===== src/rtl/tt_um_carlosgs99_div_8by4.sv =====
// Sequential restoring divider: 2*BITS-bit dividend / BITS-bit divisor.
// One quotient bit per enabled clock, start/busy/done handshake, results held
// until the next completion. ena=0 freezes every register.
// Optional macro DIV_ZERO_DETECT_EN: a zero divisor bypasses RUN and raises io_dz.
//
// state  | meaning
// IDLE   | waiting for io_start
// RUN    | shifting/subtracting, one quotient bit per enabled cycle
// DONE   | result valid, io_done high; io_start here starts the next operation

module tt_um_carlosgs99_div_8by4 #(
    parameter int BITS = 4
) (
    input  logic                clk,
    input  logic                rst_n,
    input  logic                ena,
    input  logic                io_start,
    input  logic [2*BITS-1:0]   io_dividend,
    input  logic [BITS-1:0]     io_divisor,
    output logic [2*BITS-1:0]   io_quotient,
    output logic [BITS-1:0]     io_remainder,
    output logic                io_busy,
    output logic                io_done,
    output logic                io_dz
);

    localparam int DW    = 2 * BITS;
    localparam int CNT_W = $clog2(DW);
    localparam logic [CNT_W-1:0] CNT_LAST = CNT_W'(DW - 1);

    typedef enum logic [1:0] {
        S_IDLE = 2'd0,
        S_RUN  = 2'd1,
        S_DONE = 2'd2
    } state_t;

    state_t state, state_nxt;

    logic [DW-1:0]    dvd;
    logic [BITS-1:0]  dvs;
    logic [BITS-1:0]  rem;
    logic [DW-1:0]    q;
    logic [CNT_W-1:0] cnt;
    logic [DW-1:0]    quo_r;
    logic [BITS-1:0]  rem_r;

    logic             accept;
    logic             start_zero;
    logic [BITS:0]    rw;
    logic             step_ge;
    logic [BITS-1:0]  rem_step;
    logic [DW-1:0]    q_step;

    assign accept = ena && io_start && (state == S_IDLE || state == S_DONE);

`ifdef DIV_ZERO_DETECT_EN
    assign start_zero = (io_divisor == '0);
`else
    assign start_zero = 1'b0;
`endif

    // One restoring step: bring down the next dividend bit, subtract if it fits
    always_comb begin
        rw       = {rem, dvd[DW-1]};
        step_ge  = (rw >= {1'b0, dvs});
        rem_step = rw[BITS-1:0];
        if (step_ge) begin
            rem_step = BITS'(rw - {1'b0, dvs});
        end
        q_step = {q[DW-2:0], step_ge};
    end

    // State register, frozen while ena is low
    always_ff @(posedge clk or negedge rst_n) begin
        if (!rst_n) begin
            state <= S_IDLE;
        end else if (ena) begin
            state <= state_nxt;
        end
    end

    // Next-state logic
    always_comb begin
        state_nxt = state;
        case (state)
            S_IDLE: begin
                if (io_start) begin
                    state_nxt = start_zero ? S_DONE : S_RUN;
                end
            end
            S_RUN: begin
                if (cnt == CNT_LAST) begin
                    state_nxt = S_DONE;
                end
            end
            S_DONE: begin
                if (io_start) begin
                    state_nxt = start_zero ? S_DONE : S_RUN;
                end else begin
                    state_nxt = S_IDLE;
                end
            end
            default: state_nxt = S_IDLE;
        endcase
    end

    // Handshake outputs decoded from the state
    always_comb begin
        io_busy = 1'b0;
        io_done = 1'b0;
        case (state)
            S_RUN:   io_busy = 1'b1;
            S_DONE:  io_done = 1'b1;
            default: ;
        endcase
    end

    // Operand capture, shift/subtract datapath and result registers
    always_ff @(posedge clk or negedge rst_n) begin
        if (!rst_n) begin
            dvd   <= '0;
            dvs   <= '0;
            rem   <= '0;
            q     <= '0;
            cnt   <= '0;
            quo_r <= '0;
            rem_r <= '0;
        end else if (ena) begin
            if (accept) begin
                dvd <= io_dividend;
                dvs <= io_divisor;
                rem <= '0;
                q   <= '0;
                cnt <= '0;
                // Zero-divisor bypass reproduces what the full algorithm would give
                if (start_zero) begin
                    quo_r <= '1;
                    rem_r <= io_dividend[BITS-1:0];
                end
            end else if (state == S_RUN) begin
                dvd <= dvd << 1;
                rem <= rem_step;
                q   <= q_step;
                cnt <= cnt + 1'b1;
                if (cnt == CNT_LAST) begin
                    quo_r <= q_step;
                    rem_r <= rem_step;
                end
            end
        end
    end

`ifdef DIV_ZERO_DETECT_EN
    logic dz_r;

    // Divide-by-zero flag: set by a zero-divisor start, cleared by any other start
    always_ff @(posedge clk or negedge rst_n) begin
        if (!rst_n) begin
            dz_r <= 1'b0;
        end else if (accept) begin
            dz_r <= start_zero;
        end
    end

    assign io_dz = dz_r;
`else
    assign io_dz = 1'b0;
`endif

    assign io_quotient  = quo_r;
    assign io_remainder = rem_r;

endmodule


===== config.mk =====
export PLATFORM = ihp-sg13g2
export DESIGN_NAME = tt_um_carlosgs99_div_8by4
export DESIGN_NICKNAME = d
export VERILOG_FILES = /design/src/rtl/tt_um_carlosgs99_div_8by4.sv
export SDC_FILE = /design/constraint.sdc
export NUM_CORES = 1
export LEC_CHECK = 0
export BUFFER_PORTS_ARGS = -buffer_cell sg13g2_buf_2
export CAP_MARGIN = 10
export CORE_MARGIN = 25
export CORE_UTILIZATION = 54
export DETAILED_ROUTE_END_ITERATION = 10
export GPL_TIMING_DRIVEN = 0
export PLACE_DENSITY = 0.76
export SLEW_MARGIN = 20
export SYNTH_ARGS = -nofsm -noshare
export SYNTH_HDL_FRONTEND = slang
export SYNTH_SLANG_ARGS = --single-unit

===== constraint.sdc =====
create_clock -name clk -period 2.1 [get_ports clk]
set_clock_uncertainty 0.15 [all_clocks]
set_input_delay 0.105 -clock clk [delete_from_list [all_inputs] [get_ports clk]]
set_output_delay 0.105 -clock clk [all_outputs]
set_load 0.005 [all_outputs]

==> flow_metrics.env, run 1 <==
export IMPL_die_y_um=134
export IMPL_grt_pass1_wl_mm=12.6
export IMPL_nFillCells=322
export IMPL_peakVddDrop_v=0.00585
export IMPL_synthesis_area_sq_mm=0.00378
export IMPL_gp_congestion=0.481
export IMPL_vias_per_cell=6.37
export IMPL_routed_wl_metal4_um=412
export IMPL_n_antenna_cell=0
export IMPL_crit_required_ps=2050
export IMPL_fmax_mhz=586
export IMPL_nets=317
export IMPL_rsz0062_at_grt="no"
export IMPL_cts_resized=0
export IMPL_min_path_type="in2async"
export IMPL_cts_tree="done"
export IMPL_power_density_mw_per_mm2=638
export IMPL_drv_fanout=0
export IMPL_areaGrowthSynthToFinish_pct=19.5
export IMPL_netlist_top_cell_by_area="dfrbpq_1"
export IMPL_synth_cell_type_count=31
export IMPL_wl_metal2_mm=4.05
export IMPL_wl_per_cell_um=26.0
export IMPL_nWellTaps=0
export IMPL_p_sw_mw=0.830
export IMPL_grt_util_metal3=0.0953
export IMPL_pin_count=31
export IMPL_fin_cells=299
export IMPL_tightest_slew_ps=316
export IMPL_timing_final_crit_share=0.813
export IMPL_clkPwrFrac=0.111
export IMPL_finalSetupViolations=0
export IMPL_multi_input_area_sq_mm=0.00162
export IMPL_die_w_um=134
export IMPL_drt_pass1_iter_count=4
export IMPL_drv_slew=0
export IMPL_worst_path_max_fanout=8
export IMPL_grtUsageTotal=0.0640
export IMPL_yosysWarnings=1
export IMPL_start_util=0.574
export IMPL_outcome="finished clean"
export IMPL_grt_max_degree=9
export IMPL_rows=21
export IMPL_synth_area_per_cell_sq_um=16.5
export IMPL_ys_seq_elements=40
export IMPL_ant_nets=0
export IMPL_cts_clk_slew_worst_paths_ps=40
export IMPL_cts_buffers=9
export IMPL_netlist_area_leader_share=0.518
export IMPL_dr_total_vias=1904
export IMPL_layout_commonest_cell="dfrbpq_1"
export IMPL_cts_setup_buffers=0
export IMPL_leakage_nw=155
export IMPL_tns_ps=0
export IMPL_path_class="reg2reg"
export IMPL_hpwl_mm=5.94
export IMPL_antenna_found_initial=0
export IMPL_cts_root_buffer="buf_4"
export IMPL_fin_ws_ps=394
export IMPL_max_slew_margin_rel=0.874
export IMPL_p_sw_frac=0.288
export IMPL_cp_end_kind="flip-flop"
export IMPL_worst_ep_arrival_time_ps=1660
export IMPL_clockBufferDepth=2
export IMPL_cts_sinks=40
export IMPL_p_seq_frac=0.559
export IMPL_grt_pass1_vias=1916
export IMPL_holdBufCountCts=13
export IMPL_pre_cts_slack_ps=410
export IMPL_p_int_mw=2.06
export IMPL_core_area_sq_mm=0.00659
export IMPL_cp_start_kind="flip-flop"
export IMPL_final_cell_mix="dfrbpq_1, buf_2, nand2_1, buf_1, o21ai_1"
export IMPL_syn_nets=246
export IMPL_use_metal2=0.168
export IMPL_grt_overflow_total=0
export IMPL_synth_cells=230
export IMPL_drive_above_1_share=0.151
export IMPL_portBuffers=29
export IMPL_synth_area_leaders="dfrbpq_1, mux2_1, o21ai_1, nand2_1, nor2_1"
export IMPL_clock_latency_ps=230
export IMPL_min_period_ps=1710
export IMPL_drt_iter0_markers=108
export IMPL_combPwrFrac=0.330
export IMPL_htreeDepth=3
export IMPL_ff_latch_area_sq_mm=0.00196
export IMPL_drc=0
export IMPL_drv_cap=0
export IMPL_dieArea_sq_mm=0.0179
export IMPL_grt_busiest_layer="Metal2"
export IMPL_ys_seq_area_frac=0.518
export IMPL_drt_total_wl_mm=7.78
export IMPL_grt_use_metal4=0.00155
export IMPL_dr_wl_metal3_mm=3.31
export IMPL_finalHoldViolCount=0
export IMPL_dp_cells=277
final timing paths:
kind	startpoint	to	slack, ps	cells past startpoint
setup / recovery	rem[1]	q[0]	390	9
hold / removal	rst_n	io_remainder[2]	120	2
setup reg to reg	rem[1]	q[0]	390	9
hold reg to reg	io_remainder[3]	io_remainder[3]	150	2
max in group asynchronous	rst_n	io_quotient[7]	1100	4
min in group clk	io_start	dvd[2]	140	5
registers in the layout, indices dropped and copies added (netlist names):
name and flops:
io_remainder 4, q 7, dvs 4, io_quotient 8, dvd 8, cnt 3, rem 4, state 2
critical path: stages, from the launching register on:
cell      delay [ps]
dfrbpq_1         170
buf_2             80
buf_1            140
nor2b_1          130
a21oi_2           60
a221oi_1         260
buf_2            160
buf_1            180
o21ai_1          130
mux2_1           140
power groups by stage:
| stage | clock (mW) | combinational [mW] | sequential, mW |
|---|---|---|---|
| after CTS | 0.326 | 0.949 | 1.61 |
| after global routing | 0.359 | 1.06 | 1.64 |
| after floorplan | 0 | 0.635 | 1.59 |
| final | 0.320 | 0.951 | 1.61 |
| after detailed placement | 0 | 0.929 | 1.63 |
| after global placement | 0 | 0.858 | 1.61 |
synth_stat cells, drive strengths merged:
cell and instances:
dfrbpq 40, nand2 28, o21ai 24, nor2 22, inv 18, mux2 14, buf 13, a22oi 11
nor2b 8, a21oi 7, nand3 7, or4 6, nand4 5, and2 4, a221oi 3, nand3b 3
nor3 3, xnor2 3, nand2b 2, nor4 2, xor2 2, a21o 1, and4 1, or2 1
or3 1, tielo 1
cell type report:
cell class,instances,share of cell area
Inverter,18,0.0221
Multi-Input combinational cell,158,0.358
Timing Repair Buffer,60,0.134
Clock buffer,9,0.0289
Sequential cell,40,0.433
Buffer,13,0.0221
Tie cell,1,0.00161
cell families (layout without fill, tap and decap cells):
family	count (synthesis)	after routing	share of synthesized area
buffers and inverters	31	100	0.0527
other	1	1	0.00192
DFF	40	40	0.518
muxes	14	14	0.0671
xor gates and xnor gates	5	5	0.0192
AOI/OAI and AO/OA	46	46	0.122
and+or+nand+nor	93	93	0.219
layer usage:
layer | vias to the layer above | part of all wire
Metal5 | - | 0
Metal4 | 0 | 0.053
Metal3 | 82 | 0.43
Metal2 | 857 | 0.52
Metal1 | 965 | -
stage by stage:
stage	hold WS (ps)	utilization	power, mW	area (sq um)
6_report	117	0.686	2.89	4520
5_1_grt	123	0.686	3.07	4520
4_1_cts	115	0.686	2.89	4520
3_5_place_dp	118	0.634	2.56	4180
3_3_place_gp	116	0.614	2.47	4050
2_1_floorplan	36.4	-	2.22	3780
Note: power is estimated with default switching activity, not from simulation.
==> inputs of run 2 (changes only) <==
--- a/config.mk
+++ b/config.mk
@@ -8,7 +8,7 @@
 export BUFFER_PORTS_ARGS = -buffer_cell sg13g2_buf_2
 export CAP_MARGIN = 10
 export CORE_MARGIN = 25
-export CORE_UTILIZATION = 54
+export CORE_UTILIZATION = 51
 export DETAILED_ROUTE_END_ITERATION = 10
 export GPL_TIMING_DRIVEN = 0
 export PLACE_DENSITY = 0.76
==> constraint.sdc (replaced) <==
create_clock -name clk -period 1.4 [get_ports clk]
set_clock_uncertainty 0.15 [all_clocks]
set_input_delay 0.07 -clock clk [delete_from_list [all_inputs] [get_ports clk]]
set_output_delay 0.07 -clock clk [all_outputs]
set_load 0.005 [all_outputs]
==> flow_metrics.env, run 2 (synthesized netlist as in run 1, its figures left out) <==
export IMPL_outcome="finished clean"
export IMPL_clockBufferDepth=2
export IMPL_cts_buffers=9
export IMPL_portBuffers=29
export IMPL_cp_end_kind="flip-flop"
export IMPL_nets=333
export IMPL_clock_latency_ps=230
export IMPL_critical_path_startpoint="dvs[0]"
export IMPL_rsz0062_at_grt="yes"
export IMPL_areaGrowthSynthToFinish_pct=26.3
export IMPL_tightest_slew_ps=307
export IMPL_design_area_sq_mm=0.00478
export IMPL_cp_start_kind="flip-flop"
export IMPL_gp_congestion=0.477
export IMPL_antenna_found_initial=0
export IMPL_r2r_end="rem[1]"
export IMPL_p_sw_mw=1.35
export IMPL_n_antenna_cell=0
export IMPL_fin_ws_ps=30.9
export IMPL_min_period_ps=1370
export IMPL_drv_fanout=0
export IMPL_drc=0
export IMPL_clkPwrFrac=0.105
export IMPL_dieArea_sq_mm=0.0185
export IMPL_wl_per_cell_um=25.9
export IMPL_crit_required_ps=1340
export IMPL_combPwrFrac=0.374
export IMPL_endpoint="rem[1]"
export IMPL_hpwl_mm=5.56
export IMPL_grt_pass1_wl_mm=12.4
export IMPL_finalSetupViolations=0
export IMPL_nWellTaps=0
export IMPL_cts_tree="done"
export IMPL_drt_pass1_iter_count=4
export IMPL_timing_final_crit_share=0.978
export IMPL_drt_total_wl_mm=8.16
export IMPL_reg2reg_slack_ps=30
export IMPL_fmax_mhz=730
export IMPL_start_util=0.533
export IMPL_reg2reg_from="dvs[0]"
export IMPL_die_y_um=136
export IMPL_pin_count=31
export IMPL_grtUsageTotal=0.0615
export IMPL_p_int_mw=3.32
export IMPL_fin_util=0.673
export IMPL_drv_cap=0
export IMPL_finalHoldViolCount=0
export IMPL_vias_per_cell=6.26
export IMPL_worst_path_max_fanout=4
export IMPL_htreeDepth=3
export IMPL_min_path_type="in2reg"
export IMPL_cts_clk_slew_worst_paths_ps=50
export IMPL_p_sw_frac=0.289
export IMPL_cts_sinks=40
export IMPL_fin_cells=315
export IMPL_drive_above_1_share=0.203
export IMPL_drt_iter0_markers=144
export IMPL_final_cell_mix="dfrbpq_1, buf_2, buf_1"
export IMPL_holdCritStartpoint="ena"
export IMPL_grt_max_degree=9
export IMPL_peakVddDrop_v=0.0124
export IMPL_layout_commonest_cell="dfrbpq_1"
export IMPL_reg2reg_depth=7
export IMPL_grt_pass1_vias=1953
export IMPL_leakage_nw=175
export IMPL_drv_slew=0
export IMPL_pre_cts_slack_ps=-224
export IMPL_ant_nets=0
export IMPL_rows=22
export IMPL_power_density_mw_per_mm2=978
export IMPL_max_slew_margin_rel=0.877
export IMPL_core_area_sq_mm=0.00711
export IMPL_p_total_mw=4.67
export IMPL_worst_ep_arrival_time_ps=1310
export IMPL_dr_total_vias=1972
export IMPL_p_seq_frac=0.521
export IMPL_path_class="reg2reg"
export IMPL_die_w_um=136
export IMPL_grt_overflow_total=0
export IMPL_cts_root_buffer="buf_4"
export IMPL_dp_cells=277
export IMPL_postPlaceCellArea_sq_mm=0.00418
[run 2: cell count changes in the layout (fill, tap and decap cells not counted), sizes merged]
cell,previous run,this run
dlygate4sd3,13,14
buf,69,84
[run 2: worst min-delay path by stage]
| stage | to | cells past startpoint | slack [ps] |
|---|---|---|---|
| after floorplan | state[1] | 1 | 1 |
| after global placement | dvd[7] | 3 | 80 |
| after detailed placement | dvs[2] | 3 | 90 |
| after CTS | rem[0] | 2 | 1 |
| after global routing | dvd[2] | 5 | 110 |
| final | rem[2] | 5 | 90 |
[run 2: critical path, cell delays in order (launching register included)]
cell and delay [ps]:
dfrbpq_2 200, nor2b_2 150, o21ai_1 90, a221oi_1 200, buf_2 150, buf_8 80, nand3b_1 70, nand4_1 140
[run 2: area by class of cell]
type	instances	area, sq um
flip-flops and latches	40	1970
inverters	18	102
multi-input cells	158	1630
fillers	349	2330
clock buffers	9	131
repair buffers	78	860
tie cells	1	7.26
plain buffers	11	88.9
[run 2: power groups by stage]
stage	Sequential, mW	Clock [mW]	Combinational [mW]
final	2.43	0.490	1.75
after global routing	2.48	0.536	1.91
after global placement	2.43	0	1.28
after detailed placement	2.44	0	1.38
after floorplan	2.38	0	0.952
after CTS	2.43	0.493	1.50
[run 2: per-stage QoR]
step	hold WS, ps	TNS [ps]
2_1_floorplan	1.40	0
3_3_place_gp	83.1	-272
3_5_place_dp	85.3	-3920
4_1_cts	1.07	0
5_1_grt	113	-170
6_report	93.7	0
[run 2: what timing repair did]
item                                    CTS  global route
setup buffers                             4            13
endpoints found under the setup margin   26            26
hold endpoints to repair                 14             3
resized for setup                        17            15
pin swaps                                 4             8
hold buffers                             13             1
[run 2: per-layer routing]
layer | share of wire | vias to the layer above | track usage | wire length [um]
Metal1 | - | 996 | - | -
Metal2 | 0.52 | 910 | 0.158 | 4280
Metal3 | 0.42 | 66 | 0.0935 | 3460
Metal4 | 0.052 | 0 | 0.00203 | 427
Metal5 | 0 | - | 0 | 0
==> inputs of run 3 (changes only) <==
==> constraint.sdc (replaced) <==
create_clock -name clk -period 1.2 [get_ports clk]
set_clock_uncertainty 0.15 [all_clocks]
set_input_delay 0.06 -clock clk [delete_from_list [all_inputs] [get_ports clk]]
set_output_delay 0.06 -clock clk [all_outputs]
set_load 0.005 [all_outputs]
==> flow_metrics.env, run 3 (synthesized netlist as in run 1, its figures left out) <==
export IMPL_outcome="complete, but fails checks"
export IMPL_violations="negative setup slack"
export IMPL_die_w_um=136
export IMPL_cts_root_buffer="buf_4"
export IMPL_endpoint="io_remainder[0]"
export IMPL_min_period_ps=1330
export IMPL_cp_end_kind="flip-flop"
export IMPL_final_cell_mix="buf_1, buf_2, dfrbpq_1"
export IMPL_antenna_found_initial=0
export IMPL_path_class="reg2reg"
export IMPL_drt_total_wl_mm=9.47
export IMPL_fmax_mhz=749
export IMPL_slowest_stage="or4_1"
export IMPL_worst_path_max_fanout=7
export IMPL_design_area_sq_mm=0.00543
export IMPL_postPlaceCellArea_sq_mm=0.00418
export IMPL_reg2reg_from="state[1]"
export IMPL_reg2reg_depth=6
export IMPL_clockBufferDepth=2
export IMPL_reg2reg_slack_ps=-130
export IMPL_crit_family="simple AND/OR/NAND/NOR gates"
export IMPL_critical_path_startpoint="state[1]"
export IMPL_drv_slew=0
export IMPL_core_area_sq_mm=0.00711
export IMPL_start_util=0.533
export IMPL_nWellTaps=0
export IMPL_grt_max_degree=9
export IMPL_tightest_slew_ps=243
export IMPL_min_path_type="in2async"
export IMPL_grt_pass1_vias=2045
export IMPL_crit_chain="nand3b_1 > buf_1 > or3_1 > buf_8 > or4_1 > nand3_1"
export IMPL_power_density_mw_per_mm2=1110
export IMPL_cts_buffers=9
export IMPL_ant_nets=0
export IMPL_drt_pass1_iter_count=4
export IMPL_nets=360
export IMPL_n_antenna_cell=0
export IMPL_leakage_nw=159
export IMPL_drv_fanout=0
export IMPL_rsz0062_at_grt="yes"
export IMPL_wl_per_cell_um=27.1
export IMPL_crit_cells=6
export IMPL_rows=22
export IMPL_finalHoldViolCount=0
export IMPL_max_stage_delay_ps=230
export IMPL_hpwl_mm=5.75
export IMPL_htreeDepth=3
export IMPL_dr_total_vias=2231
export IMPL_cts_tree="done"
export IMPL_drc=0
export IMPL_drt_iter0_markers=213
export IMPL_r2r_end="io_remainder[0]"
export IMPL_areaGrowthSynthToFinish_pct=43.5
export IMPL_gp_congestion=0.454
export IMPL_fin_ws_ps=-135
export IMPL_grt_pass1_wl_mm=13.0
export IMPL_pin_count=31
export IMPL_timing_final_crit_share=1.11
export IMPL_crit_required_ps=1150
export IMPL_cp_num_buf_inv=2
export IMPL_worst_ep_arrival_time_ps=1290
export IMPL_tns_ps=-1760
export IMPL_grtUsageTotal=0.0638
export IMPL_clock_latency_ps=230
export IMPL_cp_start_kind="flip-flop"
export IMPL_layout_commonest_cell="buf_1"
export IMPL_vias_per_cell=6.39
export IMPL_cts_sinks=40
export IMPL_max_slew_margin_rel=0.903
export IMPL_finalSetupViolations=25
export IMPL_peakVddDrop_v=0.0187
export IMPL_grt_overflow_total=0
export IMPL_portBuffers=29
export IMPL_drv_cap=0
export IMPL_cts_clk_slew_worst_paths_ps=50
export IMPL_die_y_um=136
export IMPL_drive_above_1_share=0.304
export IMPL_dieArea_sq_mm=0.0185
-- run 3: changes by cell type in the layout (fill, tap and decap cells not counted), moves of 2 or more --
cell / delta
a21oi_1: -5
a21oi_2: +5
buf_1: +18
buf_16: +5
buf_2: +6
buf_4: -2
buf_8: +8
dfrbpq_1: -5
dfrbpq_2: +5
nand2_1: -6
nand2_2: +6
nor2_1: -3
nor2_2: +3
-- run 3: how the worst min path moves through the flow --
stage                           to           start
after detailed placement    dvs[3]   io_divisor[3]
after CTS                   dvd[1]        io_start
after global placement      dvd[7]  io_dividend[7]
after global routing        dvs[2]           rst_n
final                       dvs[2]           rst_n
after floorplan           state[1]             ena
-- run 3: cell type report --
class                      count  area (sq um)
buffer                        10           189
clock buffer                  16           181
fill                         266          1670
inverter                      18           102
multi-input combinational    158          1710
sequential                    40          1970
tie                            1          7.26
timing repair buffer         106          1260
-- run 3: power breakdown --
part | switching, mW | internal (mW)
logic | 1.19 | 1.30
clock network | 0.321 | 0.340
registers | 0.260 | 2.60
total | 1.77 | 4.24
-- run 3: per-layer routing --
metal	GRT usage	vias up	routed length [um]
Metal1	-	1063	-
Metal2	0.168	1000	4800
Metal3	0.0933	164	3590
Metal4	0.00304	4	1030
Metal5	0	-	48
-- run 3: what timing repair did --
action                                  CTS  global route
hold endpoints to repair                 14             0
pin swaps                                12            18
endpoints found under the setup margin   37            34
setup buffers                            25            22
hold buffers                             13             0
gates resized for setup                  48            41
-- run 3: through the flow --
| stage | hold slack, ps | setup WS, ps | instances | total power, mW | utilization |
|---|---|---|---|---|---|
| 2_1_floorplan | -8.60 | -93.1 | 230 | 3.89 | - |
| 3_3_place_gp | 72.2 | -256 | 259 | 4.33 | 0.570 |
| 3_5_place_dp | 73.1 | -417 | 277 | 4.46 | 0.589 |
| 4_1_cts | 44.2 | -51.7 | 328 | 5.48 | 0.702 |
| 5_1_grt | 82.3 | -170 | 349 | 6.31 | 0.764 |
| 6_report | 81.1 | -135 | 349 | 6.01 | 0.764 |
